<file path="src/rtl/bus_timer.sv">
// bus_timer: memory-mapped 16-bit interval timer and interrupt source on the cpu bus.
//   Parameters: BASE (8-byte aligned window base), PRESCALE (1..256 cpu clocks per tick).
//   Ports:
//     clk  - cpu clock
//     RST  - synchronous reset, active-high
//     AD   - cpu address (combinational, valid in the current cycle)
//     DO   - cpu write data
//     WE   - cpu write enable
//     RDY  - cpu ready; an access commits only when high
//     DI   - registered read data, 0 when not selected (OR-muxed with other slaves)
//     IRQ  - registered interrupt request, IF & IE delayed one cycle
module bus_timer #(
   parameter logic [15:0] BASE     = 16'hFE00,
   parameter int unsigned PRESCALE = 1
) (
   input  logic        clk,
   input  logic        RST,
   input  logic [15:0] AD,
   input  logic [7:0]  DO,
   input  logic        WE,
   input  logic        RDY,
   output logic [7:0]  DI,
   output logic        IRQ
);
   localparam logic [7:0] PRE_MAX = 8'(PRESCALE - 1);
   logic [15:0] cnt_q, cnt_d, lat_q, lat_d;
   logic [7:0]  snap_q, snap_d, scr_q, scr_d, pre_q, pre_d, di_q, di_d, rdata;
   logic [2:0]  ctrl_q, ctrl_d;
   logic        if_q, if_d, irq_q, irq_d;
   logic        sel, wr, rd, tick, uf;
   logic [2:0]  off;
   assign sel  = AD[15:3] == BASE[15:3];
   assign wr   = sel & RDY & WE;
   assign rd   = sel & RDY & ~WE;
   assign off  = AD[2:0];
   assign tick = ctrl_q[0] & (pre_q == PRE_MAX);
   assign uf   = tick & (cnt_q == 16'd0);
   assign DI   = di_q;
   assign IRQ  = irq_q;
   always_comb begin
      pre_d  = (!ctrl_q[0] || tick) ? 8'd0 : pre_q + 8'd1;
      cnt_d  = !tick ? cnt_q : (cnt_q != 16'd0) ? cnt_q - 16'd1 : ctrl_q[1] ? lat_q : 16'hFFFF;
      lat_d  = lat_q;
      ctrl_d = ctrl_q;
      if_d   = if_q | uf;
      scr_d  = scr_q;
      snap_d = (rd && off == 3'd0) ? cnt_q[15:8] : snap_q;
      // one-shot stops itself; a CTRL write below overrides this
      if (uf && !ctrl_q[1])
         ctrl_d[0] = 1'b0;
      // bus writes are applied last so they win over timer events,
      // except a STAT clear, which loses to a simultaneous underflow
      if (wr)
         case (off)
            3'd0, 3'd2: lat_d[7:0] = DO;
            3'd1: begin
               lat_d[15:8] = DO;
               cnt_d       = {DO, lat_q[7:0]};
               if_d        = 1'b0;
               pre_d       = 8'd0;
            end
            3'd3: lat_d[15:8] = DO;
            3'd4: ctrl_d = DO[2:0];
            3'd5: if_d = DO[0] ? uf : if_q | uf;
            3'd6: scr_d = DO;
            default: ;
         endcase
      case (off)
         3'd0:    rdata = cnt_q[7:0];
         3'd1:    rdata = snap_q;
         3'd2:    rdata = lat_q[7:0];
         3'd3:    rdata = lat_q[15:8];
         3'd4:    rdata = {5'd0, ctrl_q};
         3'd5:    rdata = {7'd0, if_q};
         3'd6:    rdata = scr_q;
         default: rdata = 8'd0;
      endcase
      di_d  = rd ? rdata : 8'd0;
      irq_d = if_q & ctrl_q[2];
   end
   always_ff @(posedge clk) begin
      if (RST) begin
         cnt_q  <= 16'hFFFF;
         lat_q  <= 16'hFFFF;
         snap_q <= 8'd0;
         ctrl_q <= 3'd0;
         if_q   <= 1'b0;
         scr_q  <= 8'd0;
         pre_q  <= 8'd0;
         di_q   <= 8'd0;
         irq_q  <= 1'b0;
      end else begin
         cnt_q  <= cnt_d;
         lat_q  <= lat_d;
         snap_q <= snap_d;
         ctrl_q <= ctrl_d;
         if_q   <= if_d;
         scr_q  <= scr_d;
         pre_q  <= pre_d;
         di_q   <= di_d;
         irq_q  <= irq_d;
      end
   end
endmodule

</file>
<file path="config.mk">
export PLATFORM = asap7
export DESIGN_NAME = bus_timer
export DESIGN_NICKNAME = d
export VERILOG_FILES = /design/src/rtl/bus_timer.sv
export SDC_FILE = /design/constraint.sdc
export NUM_CORES = 1
export LEC_CHECK = 0
export ABC_AREA = 0
export BUFFER_PORTS_ARGS = -buffer_cell BUFx2_ASAP7_75t_R
export CAP_MARGIN = 0
export CORE_MARGIN = 2
export CORE_UTILIZATION = 55
export CORNER = BC
export DETAILED_ROUTE_END_ITERATION = 6
export GPL_ROUTABILITY_DRIVEN = 0
export PLACE_DENSITY_LB_ADDON = 0.1
export SYNTH_ARGS = -nofsm -noshare
export SYNTH_HDL_FRONTEND = slang
export SYNTH_SLANG_ARGS = --single-unit
</file>
<file path="constraint.sdc">
# times in ps, capacitances in fF
create_clock -name clk -period 285 [get_ports clk]
set_input_delay 57 -clock clk [delete_from_list [all_inputs] [get_ports clk]]
set_output_delay 57 -clock clk [all_outputs]
set_load 0.5 [all_outputs]
</file>
==> results of run 1 <==
## area by class of cell
| cell class | instances | area [µm²] | share of cell area |
|---|---|---|---|
| Inverter | 25 | 1.094 | 0.01893 |
| Clock buffer | 14 | 1.866 | 0.03231 |
| Multi-Input combinational cell | 287 | 29.38 | 0.5086 |
| Tap cell | 70 | 2.041 | 0.03534 |
| Timing Repair Buffer | 41 | 3.062 | 0.05300 |
| Sequential cell | 69 | 20.12 | 0.3483 |
| Clock inverter | 2 | 0.2041 | 0.003534 |
## cell usage after synthesis, types with 2 or more instances
library cell  number  share of area
DFFHQNx1          69           0.38
NAND2x1           56          0.093
AO21x1            35          0.058
OR3x1             32          0.053
AND3x1            29          0.048
INVx1             25          0.021
OA211x2           23          0.051
AND2x2            14          0.023
BUFx2             14          0.019
NOR2x1            14          0.023
AND4x1            10          0.019
OA21x2             8          0.015
OR2x2              7          0.012
XNOR2x2            7          0.021
XOR2x2             7          0.021
AOI22x1            6          0.017
OA222x2            6          0.020
OA22x2             6          0.017
AOI21x1            5          0.011
AO22x1             4         0.0099
BUFx3              4         0.0066
BUFx6f             4          0.011
OR4x1              4         0.0077
AND4x2             2         0.0044
OAI22x1            2         0.0055
## state kept, by name, indices dropped and copies added (netlist names)
| register | flops |
|---|---|
| DI | 8 |
| IRQ | 1 |
| cnt_q | 16 |
| ctrl_q | 3 |
| if_q | 1 |
| lat_q | 16 |
| pre_q | 8 |
| scr_q | 8 |
| snap_q | 8 |
## power by group
group	switching, mW	internal [mW]
Combinational	0.0265	0.0204
Sequential	0.00000216	0.362
Clock	0.141	0.170
Total	0.167	0.552
## logic make-up (layout without fill, tap and decap cells)
family,count (synthesis),after routing,synth area share
compound gates,99,99,0.2146
xor+xnor,14,14,0.04242
buf+inv,49,82,0.06474
flops,69,69,0.3802
simple gates,174,174,0.2981
## through the flow
step	instance area, µm²	hold WS (ps)	setup slack [ps]
6_report	57.77	30.34	62.81
5_1_grt	57.77	29.37	57.23
3_3_place_gp	55.70	41.82	39.18
2_1_floorplan	52.93	37.34	62.86
3_5_place_dp	55.70	41.45	38.51
4_1_cts	57.77	29.26	64.37
## worst min-delay path, stage by stage
cell and delay [ps]:
BUFx2 15, NOR2x1 10, AOI22x1 7
## layer usage
metal,track usage,vias up
M7,0,-
M6,0,0
M5,0.01503,0
M4,0.02938,21
M3,0.1475,212
M2,0.1584,2075
M1,-,1486
## how the worst min path moves through the flow
stage	start	end	slack (ps)
final	DO[1]	cnt_q[9]	30
after global routing	DO[6]	scr_q[6]	29
after global placement	lat_q[2]	cnt_q[2]	42
after floorplan	lat_q[2]	cnt_q[2]	37
after detailed placement	lat_q[2]	cnt_q[2]	41
after CTS	DO[1]	cnt_q[9]	29
==> metrics.txt, run 1 <==
flops & latches, synth=69; DRC viols=0; sequential fraction of the synthesis area=0.3802; Post-Syn Area=52.93 µm²; Tot GR Track Use=0.07228; Unique masters post-synth=37; root buffer cell=BUFx2; Critical Path Sink=cnt_q[12]; worst clock skew=4.297 ps; Critical-path top delay cell=DFFHQNx1; post-route insts no fill=508; final core occ=0.6289; CP arrival=260 ps; wire per inst=2.276 µm; Worst R2R Path Depth=6; most frequent cells in the layout=69 x DFFHQNx1, 56 x NAND2x1, 46 x BUFx2; CTS tree=built; Cells after DPL=492; Slew headroom=0.5794; post-synthesis cell count=405; H-tree depth=3; Initial Utilization=0.5762; Hold Path Depth=3; Fillers=477; R2R Path End=cnt_q[12]; nets=461; I/O Pins=37; cts-stage hold buffer count=0; Worst Tran Pin Value=134.6 ps; Die Footprint=190.7 µm²; final worst-path cycle share=0.7796; FF-to-FF setup slack=63 ps; Max Fanout on Critical Path=9; Starting DRT DRC Count=115; yosys warns=1; WL final=1156 µm; Via Count=3794; Highest Clock Rate=4501 MHz; Congestion Overflow GR=0; Avg Inst Size Synth=0.1307 µm²; Tot Pwr=0.7192 mW; Die Wd=13.81 µm; Worst R2R Start=pre_q[0]; RSZ-0062 raised after global routing=no; startpoint types=flip-flop; Die Y=13.81 µm; Top delay family on crit path=simple AND/OR/NAND/NOR gates; Vias/cell=7.469; M3 WL=579 µm; vias in the first global route=3525; Max VDD drop=0.005413 V; Post-CTS Setup Inserts=0; Pre-antenna DRT Iters=3; Post-DRT Antenna Nets=0; total CTS buffers=9; Top FF cell, synth=DFFHQNx1; max-cap violations=0; CP peak stage delay=53 ps; min Tclk post-route=222.2 ps; CP required=323 ps; critical-path cell list=AND4x1 > AND3x1 > AND4x1 > AND3x1 > XNOR2x2 > AO221x2; core area=91.85 µm²; Clk pin slew, worst setup/hold paths=28 ps; setup TNS=0 ps; layout cell share with drive strength beyond 1=0.3242; Syn-to-layout area delta=9.147%; Std-Cell Rows=35; Final Hold Vio Count=0; Pins Over Slew Limit=0; DR top layer=M5; final setup vio count=0; leakage=36.27 nW; asr flop ratio synth=0; most common cell after layout, fill and taps aside=DFFHQNx1; clock latency on the worst-skew pair=47 ps; DRT M2 WL=448 µm; power per cell area=12450 nW/µm²; largest net degree at the start of global routing=26; outcome=completed; syn nets=433; critical path depth=6; Setup CP Type=flip-flop to flip-flop; Worst setup EP type=flip-flop; wire length on M4=108 µm; clk buf depth=2; Ant. Diodes=0; Buffers on Ports=36; Clock Sinks=69; Worst Hold Class=input port to flip-flop; HPWL after DPL=856.5 µm; CP Buf/Inv Count=0; crit path launch=pre_q[0]; first-pass GRT wire length=1805 µm; CTS-repair resized insts=0
Power figures use the tool's default switching activity.
==> run 2, diff against run 1 <==
Settings changed: CORE_UTILIZATION 55 to 54.
Clock period 285 ps to 201 ps, I/O delays scaled along.
==> metrics.txt, run 2 (synthesized netlist as in run 1, its figures left out) <==
power per cell area=17440 nW/µm² (+40%); Pins Over Slew Limit=0 (unchanged); nets=506 (+9.8%); CP required=241 ps (-81 ps); Pre-antenna DRT Iters=4 (+1); clock latency on the worst-skew pair=49 ps (+2 ps); most common cell after layout, fill and taps aside=DFFHQNx1; largest net degree at the start of global routing=26 (unchanged); wire length on M4=122 µm (+13%); final worst-path cycle share=0.9741 (+0.1945); Die Footprint=193.2 µm² (+1.3%); worst clock skew=5.269 ps (+0.9729 ps); Tot GR Track Use=0.07506 (+0.002781); CTS tree=built; vias in the first global route=3586 (+1.7%); top flop regs=cnt_q x16, lat_q x16; Highest Clock Rate=5107 MHz (+13%); Via Count=4095 (+7.9%); final setup vio count=0 (unchanged); Max Fanout on Critical Path=4 (-5); wire per inst=2.177 µm (-4.4%); Congestion Overflow GR=0 (unchanged); Worst Tran Pin Value=52.96 ps (-81.65 ps); Clk pin slew, worst setup/hold paths=32 ps (+4 ps); cts-stage hold buffer count=0 (unchanged); Die Y=13.90 µm (+0.66%); Reg area=20.12 µm² (unchanged); Die Wd=13.90 µm (+0.66%); Final Hold Vio Count=0 (unchanged); most frequent cells in the layout=69 x DFFHQNx1, 56 x NAND2x1, 45 x BUFx2; total CTS buffers=9 (unchanged); setup TNS=0 ps (unchanged); M3 WL=582 µm (+0.52%); CP arrival=236 ps (-24 ps); Syn-to-layout area delta=18.79%; Slew headroom=0.8345 (+0.2551); dpl cell area=60.04 µm² (+7.8%); clk buf depth=2 (unchanged); Worst setup EP type=flip-flop; min Tclk post-route=195.8 ps (-26.40 ps); RSZ-0062 raised after global routing=no; Buffers on Ports=36 (unchanged); leakage=43.20 nW (+19%); root buffer cell=BUFx2; FF-to-FF setup slack=5 ps (-58 ps); Starting DRT DRC Count=107 (-7.0%); DRT M2 WL=483 µm (+7.8%); Std-Cell Rows=36 (+2.9%); layout cell share with drive strength beyond 1=0.3913 (+0.06710); outcome=completed; Fillers=545 (+14%); Multi-input gate area=29.41 µm² (about the same); Initial Utilization=0.5540 (-0.02216); H-tree depth=3 (unchanged); post-route cell area=62.87 µm² (+8.8%); Clock Sinks=69 (unchanged); I/O Pins=37 (unchanged); WL final=1208 µm (+4.5%); Setup CP Type=flip-flop to flip-flop; startpoint types=flip-flop; Vias/cell=7.378 (-1.2%); Post-DRT Antenna Nets=0 (unchanged); Max VDD drop=0.006404 V (+18%); DRC viols=0 (unchanged); Ant. Diodes=0 (unchanged); Worst Hold Class=input port to flip-flop; first-pass GRT wire length=1869 µm (+3.5%); core area=95.53 µm² (+4.0%); max-cap violations=0 (unchanged); HPWL after DPL=948.5 µm (+11%)
## run 2: cell type report
type | instances | area share
multi-input cells | 287 | 0.4678
clock inverters | 4 | 0.01044
repair buffers | 86 | 0.1197
flip-flops and latches | 69 | 0.3200
inverters | 25 | 0.01739
clock buffers | 12 | 0.03131
well taps | 72 | 0.03340
## run 2: worst max-delay path: stages, from the launching register on
cell and delay (ps):
DFFHQNx1 51, AND4x1 35, AND4x1 24, AND3x1 25, XNOR2x2 28, AOI21x1 9
AO21x1 14
## run 2: report_power, final
part           leakage (nW)  switching, mW  internal, mW
Sequential             10.1     0.00000274         0.513
Clock                  2.13          0.231         0.278
Combinational          31.0         0.0403        0.0339
## run 2: final timing paths
kind	from	to	depth (start not counted)
worst max register to register	cnt_q[8]	cnt_q[14]	6
worst min register to register	lat_q[2]	cnt_q[2]	1
worst min-delay path	DO[1]	cnt_q[9]	3
worst max-delay path	cnt_q[8]	cnt_q[14]	6
## run 2: stage by stage
step | std cells | hold slack (ps) | utilization | worst slack [ps] | total power [mW]
detailed placement | 537 | 41.14 | 0.6285 | -8.757 | 0.6080
global route | 555 | 10.02 | 0.6581 | 0.6646 | 1.114
global placement | 537 | 41.44 | 0.6285 | -7.949 | 0.6077
finish | 555 | 11.26 | 0.6581 | 5.201 | 1.096
floorplan | 405 | 37.34 | - | -6.364 | 0.5798
CTS | 554 | 10.56 | 0.6569 | 0.3474 | 1.094
## run 2: per-layer routing
metal  global-route usage  part of all wire
M2                 0.1776              0.40
M3                 0.1508              0.48
M6                      0           0.00083
M5                0.01414             0.015
M7                      0                 0
M4                0.02071              0.10
## run 2: repair_timing
item,in CTS,in global routing
setup buffers,1,1
endpoints found under the setup margin,1,7
gates cloned,0,0
gates resized for setup,0,2
==> run 3, diff against run 2 <==
Settings changed: CORE_UTILIZATION 54 to 40.
==> metrics.txt, run 3 (synthesized netlist as in run 1, its figures left out) <==
Critical-path top delay cell=DFFHQNx1; Critical Path Sink=pre_q[7]; clk buf depth=2 (unchanged); Tot GR Track Use=0.06338 (-0.01168); Via Count=3996 (-2.4%); CP required=240 ps (about the same); Congestion Overflow GR=0 (unchanged); HPWL after DPL=975.3 µm (+2.8%); Initial Utilization=0.4077 (-0.1463); Clk pin slew, worst setup/hold paths=16 ps (-16 ps); power per cell area=16930 nW/µm² (-2.9%); Syn-to-layout area delta=18.95%; Worst Hold Class=input port to flip-flop; first-pass GRT wire length=1912 µm (+2.3%); Final Hold Vio Count=0 (unchanged); Post-DRT Antenna Nets=0 (unchanged); vias in the first global route=3582 (-0.11%); min Tclk post-route=196.7 ps (+0.9168 ps); Logic pwr share=0.069 (about the same); CP arrival=236 ps (about the same); WL final=1266 µm (+4.8%); most common cell after layout, fill and taps aside=DFFHQNx1; Clock Sinks=69 (unchanged); critical-path cell list=BUFx3 > OR3x2 > OR2x2 > OR3x1 > OR2x2 > XOR2x2 > AND2x2; Worst Tran Pin Value=55.07 ps (+2.112 ps); CP Buf/Inv Count=1 (+1); Internal Power=0.8357 mW (+1.2%); cts-stage hold buffer count=0 (unchanged); H-tree depth=3 (unchanged); sw frac=0.2159 (-0.03106); core area=129.8 µm² (+36%); final worst-path cycle share=0.9787 (+0.004561); Pre-antenna DRT Iters=3 (-1); I/O Pins=37 (unchanged); Top cell by count, worst path=OR2x2; worst clock skew=3.125 ps (-2.145 ps); critical path depth=7 (+1); Worst R2R Path Depth=7 (+1); nets=506 (unchanged); clock latency on the worst-skew pair=48 ps (-2 ps); Top delay family on crit path=simple AND/OR/NAND/NOR gates; Starting DRT DRC Count=144 (+35%); largest net degree at the start of global routing=25 (-3.8%); top flop regs=cnt_q x16, lat_q x16; R2R Path End=pre_q[7]; leakage=42.88 nW (-0.74%); crit path launch=pre_q[0]; Pins Over Slew Limit=0 (unchanged); CTS tree=built; Std-Cell Rows=42 (+17%); final setup vio count=0 (unchanged); outcome=completed; wire per inst=2.237 µm (+2.8%); Clk network pwr share=0.448 (-0.016); Ant. Diodes=0 (unchanged); Vias/cell=7.060 (-4.3%); RSZ-0062 raised after global routing=no; Worst R2R Start=pre_q[0]; most frequent cells in the layout=69 x DFFHQNx1, 56 x NAND2x1, 42 x BUFx3; Highest Clock Rate=5083 MHz (-0.47%); Setup CP Type=flip-flop to flip-flop; max-cap violations=0 (unchanged); total CTS buffers=9 (unchanged); Max Fanout on Critical Path=4 (unchanged); CP peak stage delay=39 ps (-13 ps); root buffer cell=BUFx4; FF-to-FF setup slack=4 ps (about the same); startpoint types=flip-flop; Slew headroom=0.8279 (-0.006600); layout cell share with drive strength beyond 1=0.3921 (+0.0008118); DRC viols=0 (unchanged); Tot Pwr=1.066 mW (-2.8%); P_sw=0.2302 mW (-15%); Worst setup EP type=flip-flop; Die Footprint=240.3 µm² (+24%); Buffers on Ports=36 (unchanged); final core occ=0.4850 (-0.1732); Die Wd=15.50 µm (+12%); Max VDD drop=0.008587 V (+34%); Sequential Power Share=0.483 (+0.015); Die Y=15.50 µm (+12%)
-- run 3: what timing repair did --
item,CTS,global route
resized for setup,0,5
endpoints found under the setup margin,0,8
setup buffers,0,1
-- run 3: metrics by stage --
step	hold WS [ps]	area, µm²	std cells	setup WS [ps]	setup TNS (ps)
4_1_cts	12.76	62.66	565	0.05676	0
3_5_place_dp	42.68	60.42	550	-8.740	-246.2
5_1_grt	12.56	62.96	566	0.8029	0
6_report	14.75	62.96	566	4.285	0
3_3_place_gp	42.57	60.42	550	-8.528	-244.6
2_1_floorplan	37.34	52.95	405	-6.364	-6.364
-- run 3: layout make-up --
cell class / count / area (µm²)
Clock buffer: 14 / 2.172
Clock inverter: 1 / 0.07290
Fill cell: 665 / 66.86
Inverter: 25 / 1.094
Multi-Input combinational cell: 287 / 29.58
Sequential cell: 69 / 20.12
Tap cell: 84 / 2.449
Timing Repair Buffer: 86 / 7.465
-- run 3: worst register-to-register path: cells and delay by family (launching register included) --
family | cells | stage delay [ps]
buffers and inverters | 1 | 18
and+or+nand+nor | 5 | 109
DFF | 1 | 39
xor gates and xnor gates | 1 | 24
-- run 3: how the worst min path moves through the flow --
stage | start | to | slack (ps) | cells past startpoint
after floorplan | lat_q[2] | cnt_q[2] | 37 | 1
after global placement | lat_q[0] | cnt_q[0] | 43 | 1
after detailed placement | lat_q[0] | cnt_q[0] | 43 | 1
after CTS | DO[1] | cnt_q[9] | 13 | 3
after global routing | DO[6] | scr_q[6] | 13 | 2
final | DO[1] | cnt_q[9] | 15 | 3
-- run 3: power groups by stage --
stage	Clock [mW]	Combinational [mW]	Sequential, mW
final	0.478	0.0735	0.515
after detailed placement	0	0.0733	0.534
after global placement	0	0.0733	0.534
after global routing	0.500	0.0763	0.514
after CTS	0.483	0.0735	0.515
after floorplan	0	0.0456	0.534
-- run 3: layer usage --
metal  global-route usage  routed length, µm  vias up
M5                0.02142                 32        0
M3                 0.1231                607      184
M1                      -                  -     1575
M7                      0                  0        -
M2                 0.1441                534     2210
M6                      0                  0        0
M4                0.01943                 92       27
